## src/rtl/sdram_sched_pkg.sv

```systemverilog
// Shared types for the SDRAM channel scheduler: FSM state encoding, default
// bus widths and the engine command record.
package sdram_sched_pkg;

  localparam int ADDR_W = 22;
  localparam int DATA_W = 16;

  typedef enum logic [2:0] {
    IDLE,
    RD_REQ,
    RD_WAIT,
    WR_REQ,
    NEXT,
    DONE
  } state_t;

  typedef struct packed {
    logic              write;
    logic [ADDR_W-1:0] addr;
    logic [DATA_W-1:0] wdata;
  } cmd_t;

endpackage

```

## src/rtl/sdram_channel_scheduler.sv

```systemverilog
// Per-sample sequencer: one read then one optional write per channel, results published atomically.
// Optional read-data timeout is enabled by defining SDRAM_SCHED_TIMEOUT_EN.
module sdram_channel_scheduler #(
  parameter int NUM    = 16,
  parameter int ADDR_W = sdram_sched_pkg::ADDR_W,
  parameter int DATA_W = sdram_sched_pkg::DATA_W
`ifdef SDRAM_SCHED_TIMEOUT_EN
  ,
  parameter int TMO    = 63
`endif
) (
  input  logic                       clk_i,
  input  logic                       srst_i,
  input  logic                       start_i,
  input  logic [NUM-1:0][DATA_W-1:0] writedata_i,
  input  logic [NUM-1:0][ADDR_W-1:0] write_address_i,
  input  logic [NUM-1:0]             write_enable_i,
  input  logic [NUM-1:0][ADDR_W-1:0] read_address_i,
  output logic [NUM-1:0][DATA_W-1:0] readdata_o,
  output logic                       ready_o,
  output logic                       overrun_o,
  output logic                       cmd_valid_o,
  input  logic                       cmd_ready_i,
  output logic                       cmd_write_o,
  output logic [ADDR_W-1:0]          cmd_addr_o,
  output logic [DATA_W-1:0]          cmd_wdata_o,
  input  logic                       rd_valid_i,
  input  logic [DATA_W-1:0]          rd_data_i,
  output logic                       timeout_o
);
  import sdram_sched_pkg::*;

  localparam int              CH_W    = $clog2(NUM);
  localparam logic [CH_W-1:0] CH_LAST = CH_W'(NUM - 1);

  state_t                     state, nxt;
  logic [CH_W-1:0]            ch;
  logic [NUM-1:0][DATA_W-1:0] shadow;
  logic                       tmo_hit;

`ifdef SDRAM_SCHED_TIMEOUT_EN
  localparam int TMO_W = $clog2(TMO + 1);
  logic [TMO_W-1:0] tmo_cnt;

  assign tmo_hit = (state == RD_WAIT) && !rd_valid_i && (tmo_cnt == TMO_W'(TMO - 1));

  always_ff @(posedge clk_i) begin
    if (srst_i) begin
      tmo_cnt   <= '0;
      timeout_o <= 1'b0;
    end else begin
      if (state == RD_REQ && cmd_ready_i) tmo_cnt <= '0;
      else if (state == RD_WAIT)          tmo_cnt <= tmo_cnt + 1'b1;
      if (tmo_hit) timeout_o <= 1'b1;
    end
  end
`else
  assign tmo_hit   = 1'b0;
  assign timeout_o = 1'b0;
`endif

  // WR_REQ spends one cycle deciding/loading the write, then holds it until accepted.
  always_comb begin
    nxt = state;
    case (state)
      IDLE:    if (start_i) nxt = RD_REQ;
      RD_REQ:  if (cmd_ready_i) nxt = RD_WAIT;
      RD_WAIT: if (rd_valid_i || tmo_hit) nxt = WR_REQ;
      WR_REQ:  if (cmd_valid_o ? cmd_ready_i : !write_enable_i[ch]) nxt = NEXT;
      NEXT:    nxt = (ch == CH_LAST) ? DONE : RD_REQ;
      DONE:    nxt = IDLE;
      default: nxt = IDLE;
    endcase
  end

  always_ff @(posedge clk_i) begin
    if (srst_i) begin
      state       <= IDLE;
      ch          <= '0;
      ready_o     <= 1'b1;
      overrun_o   <= 1'b0;
      cmd_valid_o <= 1'b0;
      cmd_write_o <= 1'b0;
      cmd_addr_o  <= '0;
      cmd_wdata_o <= '0;
      shadow      <= '0;
      readdata_o  <= '0;
    end else begin
      state <= nxt;
      if (start_i && !ready_o) overrun_o <= 1'b1;
      case (state)
        IDLE: if (start_i) begin
          ready_o     <= 1'b0;
          ch          <= '0;
          cmd_valid_o <= 1'b1;
          cmd_write_o <= 1'b0;
          cmd_addr_o  <= read_address_i[0];
        end
        RD_REQ: if (cmd_ready_i) cmd_valid_o <= 1'b0;
        RD_WAIT: begin
          if (rd_valid_i)   shadow[ch] <= rd_data_i;
          else if (tmo_hit) shadow[ch] <= '0;
        end
        WR_REQ: begin
          if (cmd_valid_o) begin
            if (cmd_ready_i) cmd_valid_o <= 1'b0;
          end else if (write_enable_i[ch]) begin
            cmd_valid_o <= 1'b1;
            cmd_write_o <= 1'b1;
            cmd_addr_o  <= write_address_i[ch];
            cmd_wdata_o <= writedata_i[ch];
          end
        end
        NEXT: if (ch != CH_LAST) begin
          ch          <= ch + 1'b1;
          cmd_valid_o <= 1'b1;
          cmd_write_o <= 1'b0;
          cmd_addr_o  <= read_address_i[ch + 1'b1];
        end
        DONE: begin
          readdata_o <= shadow;
          ready_o    <= 1'b1;
        end
        default: ;
      endcase
    end
  end

endmodule

```

## config.mk

```make
export PLATFORM = asap7
export DESIGN_NAME = sdram_channel_scheduler
export DESIGN_NICKNAME = d
export VERILOG_FILES = /design/src/rtl/sdram_sched_pkg.sv /design/src/rtl/sdram_channel_scheduler.sv
export SDC_FILE = /design/constraint.sdc
export NUM_CORES = 2
export LEC_CHECK = 0
export BUFFER_PORTS_ARGS = -buffer_cell BUFx2_ASAP7_75t_R
export CAP_MARGIN = 10
export CORE_MARGIN = 1
export CORE_UTILIZATION = 30
export CORNER = WC
export CTS_BUF_LIST = BUFx8_ASAP7_75t_R BUFx16f_ASAP7_75t_R
export CTS_CLUSTER_SIZE = 10
export DETAILED_ROUTE_END_ITERATION = 10
export GPL_TIMING_DRIVEN = 0
export SYNTH_ARGS = -nofsm -noshare
export SYNTH_HDL_FRONTEND = slang
export SYNTH_SLANG_ARGS = --single-unit
```

## constraint.sdc

```tcl
# times in ps, capacitances in fF
create_clock -name clk_i -period 520 [get_ports clk_i]
set_input_delay 26 -clock clk_i [delete_from_list [all_inputs] [get_ports clk_i]]
set_output_delay 26 -clock clk_i [all_outputs]
set_load 2 [all_outputs]
```

==> impl_metrics.json <==
{
  "diodes": 0,
  "run_status": "complete, but fails checks",
  "syn_inst": 4799,
  "rows": 155,
  "yosysUniqueCellTypes": 32,
  "post_route_cells_drive_above_1_share_pct": 57.68,
  "holdPathStages": 4,
  "worst-path-max-fanout": 10,
  "period_share_pct": 105.8,
  "dp_hpwl_um": 21160,
  "gr-usage-m4_pct": 8.089,
  "hold_viol": 0,
  "wirelength_um": 25550,
  "htreeDepth": 3,
  "timing.rr.start": "ch[1]$_SDFFE_PP0P_",
  "drtAntennaViolNets": 0,
  "async_flop_share_pct": 0,
  "max_slew_margin_pct": 53.39,
  "drt_iter0_markers": 1331,
  "grt_start_max_net_pins": 11,
  "io_pins": 1296,
  "synth_top_area_share_pct": 30.81,
  "syn_area_um2": 530.9,
  "cts_sinks": 561,
  "r2r_cells": 10,
  "fin_ws_ps": -30.34,
  "fin_nets": 7266,
  "maxCapViolations": 0,
  "syn_area_per_cell_um2": 0.1106,
  "fmax_mhz": 1817,
  "num_vias": 51050,
  "finalMaxSlewViolations": 0,
  "grt_use_m3_pct": 28.60,
  "tritoncts": "built",
  "portBuffers": 1294,
  "overflow": 0,
  "yosys_warnings": 1,
  "r2r_end": "cmd_addr_o[1]$_SDFFE_PP0P_",
  "peakVddDrop_mv": 2.228,
  "final_cell_area_um2": 684.1,
  "grtUsagem2_pct": 30.04,
  "synth.area.top_cells": "DFFHQNx1 (31%), OA211x2 (22%), NAND2x1 (16%)",
  "hold_path.class": "in -> reg",
  "tightest_slew_ps": 149.2,
  "p_leak_nw": 10480,
  "root_buffer": "BUFx8",
  "ys_ff_latch": 561,
  "required_ps": 652,
  "areaGrowthSynthToFinish_pct": 28.86,
  "die-area_um2": 1942,
  "cts_buffers": 66,
  "cts_max_path_buffers": 3,
  "path_class": "reg -> reg",
  "start_util_pct": 30.20,
  "drt-vias-per-instance": 7.660,
  "die_h_um": 44.07,
  "p_per_area_nw_per_um2": 3832,
  "worstSetupStartpoint": "ch[1]$_SDFFE_PP0P_",
  "drc": 0,
  "coreArea_um2": 1758,
  "synth_nets": 5796,
  "worst_path_max_delay_cell": "DFFHQNx1",
  "synth-main-ff-cell": "DFFHQNx1",
  "max_stage_delay_ps": 79,
  "crit_path_start_kind": "flip-flop",
  "period_needed_ps": 550.3,
  "grt_busiest_layer": "M2",
  "cp_cell_sequence": "BUFx6f -> BUFx12f -> BUFx12f -> BUFx4f -> OA211x2 -> OA33x2 -> AOI21x1 -> OR4x1 -> OA211x2 -> BUFx3",
  "gp_congestion": 0.6875,
  "skew_ps": 18.17,
  "violations": "negative setup slack",
  "worstHoldStart": "rd_data_i[0]",
  "drt_pre_antenna_iters": 5,
  "placed_area_um2": 636.6,
  "p_total_mw": 2.621,
  "arrival_ps": 682,
  "yosysSeqAreaShare_pct": 30.81,
  "yosys.area.top_type": "DFFHQNx1",
  "dieWidth_um": 44.07,
  "first_global_vias": 44350,
  "whs_endpoint": "shadow[160]$_SDFFE_PP0P_",
  "setup-violations-final": 94,
  "r2r_slack_ps": -30,
  "grt_usage_pct": 14.95,
  "wl_per_cell_um": 3.834,
  "cp-end-kind": "flip-flop",
  "rsz0062_at_grt": "yes",
  "clock_latency_ps": 152,
  "grt_first_pass_wirelength_um": 33080,
  "path_clk_slew_ps": 16
}
## logic make-up (layout without fill, tap and decap cells)
logic type | Yosys count | in the layout | synth area share (%)
buffers and inverters | 1710 | 3187 | 19.77
AOI/OAI and AO/OA | 1281 | 1281 | 28.67
and+or+nand+nor | 1243 | 1243 | 20.65
DFF | 561 | 561 | 30.81
xor gates and xnor gates | 3 | 3 | 0.09062
other | 1 | 1 | 0.008239
## flip-flops by register name, indices dropped and copies added (netlist names)
register     cells
ch               4
cmd_addr_o      22
cmd_valid_o      1
cmd_wdata_o     16
cmd_write_o      1
overrun_o        1
readdata_o     256
ready_o          1
shadow         256
state            3
## critical path: cells and delay by family (launching register included)
family / cells / cell delay [ps]
and+or+nand+nor: 1 / 66
DFF: 1 / 79
buffers and inverters: 5 / 193
AOI/OAI and AO/OA: 4 / 179
## metrics by stage
stage,hold slack [ps],TNS (ps),instances,utilization [%],setup slack [ps]
global route,0.5086,-2719,6664,38.91,-38.19
CTS,1.791,-1417,6623,38.42,-23.85
finish,11.78,-1281,6664,38.91,-30.34
global placement,75.74,-45670,6481,36.21,-200.7
floorplan,34.77,0,4799,-,13.38
detailed placement,75.81,-44587,6481,36.21,-203.0
## worst max-delay path by stage
stage	end	slack [ps]
4_1_cts	cmd_addr_o[21]$_SDFFE_PP0P_	-24
2_1_floorplan	shadow[107]$_SDFFE_PP0P_	13
3_3_place_gp	shadow[220]$_SDFFE_PP0P_	-201
5_1_grt	cmd_write_o$_SDFFE_PP0P_	-38
3_5_place_dp	shadow[220]$_SDFFE_PP0P_	-203
6_report	cmd_addr_o[1]$_SDFFE_PP0P_	-30
## Yosys cell counts (33+ instances only)
cell / n
OA33x2: 44
NAND2x1: 998
OR3x1: 126
AND2x2: 33
INVx1: 773
BUFx2: 837
BUFx3: 69
OA211x2: 1005
DFFHQNx1: 561
OA21x2: 40
AO21x1: 58
AOI21x1: 69
## placed cells by master (no fill, tap or decap), drive strengths merged, types with 22 or more instances in the layout
cell type,instances
BUF,2404
OA211,1005
NAND2,1005
INV,779
DFFHQN,561
OR3,126
AOI21,69
AO21,58
OA33,44
OA21,40
AND2,33
AND3,24
OR4,23
AO211,22
## layer usage
metal,vias to the layer above,routed length [um]
M1,18290,-
M2,27090,8486
M3,4463,11390
M4,1184,3615
M5,14,2051
M6,0,8
M7,-,0
## area by class of cell
| type | count | area, um2 |
|---|---|---|
| fill | 9045 | 1074 |
| multi-input combinational | 2527 | 264.0 |
| sequential | 561 | 163.6 |
| timing repair buffer | 1424 | 106.5 |
| buffer | 913 | 82.03 |
| inverter | 774 | 33.97 |
| clock buffer | 67 | 20.03 |
| tap | 388 | 11.31 |
| clock inverter | 8 | 2.479 |
| timing repair inverter | 1 | 0.08748 |
| tie | 1 | 0.04374 |
## report_power, final
part | internal [mW] | total [mW] | switching (mW)
clock network | 0.655 | 1.09 | 0.435
registers | 1.05 | 1.06 | 0.00783
logic | 0.243 | 0.471 | 0.219
total | 1.95 | 2.62 | 0.663
## timing repair
item                       in CTS  in global routing
hold buffers                   42                  4
setup buffers                  32                 24
pin swaps                      69                 42
setup endpoints to repair     543                285
hold endpoints to repair      135                  5
cloned                         14                 15
resized for setup             384                165
(Power assumes the default switching activity.)
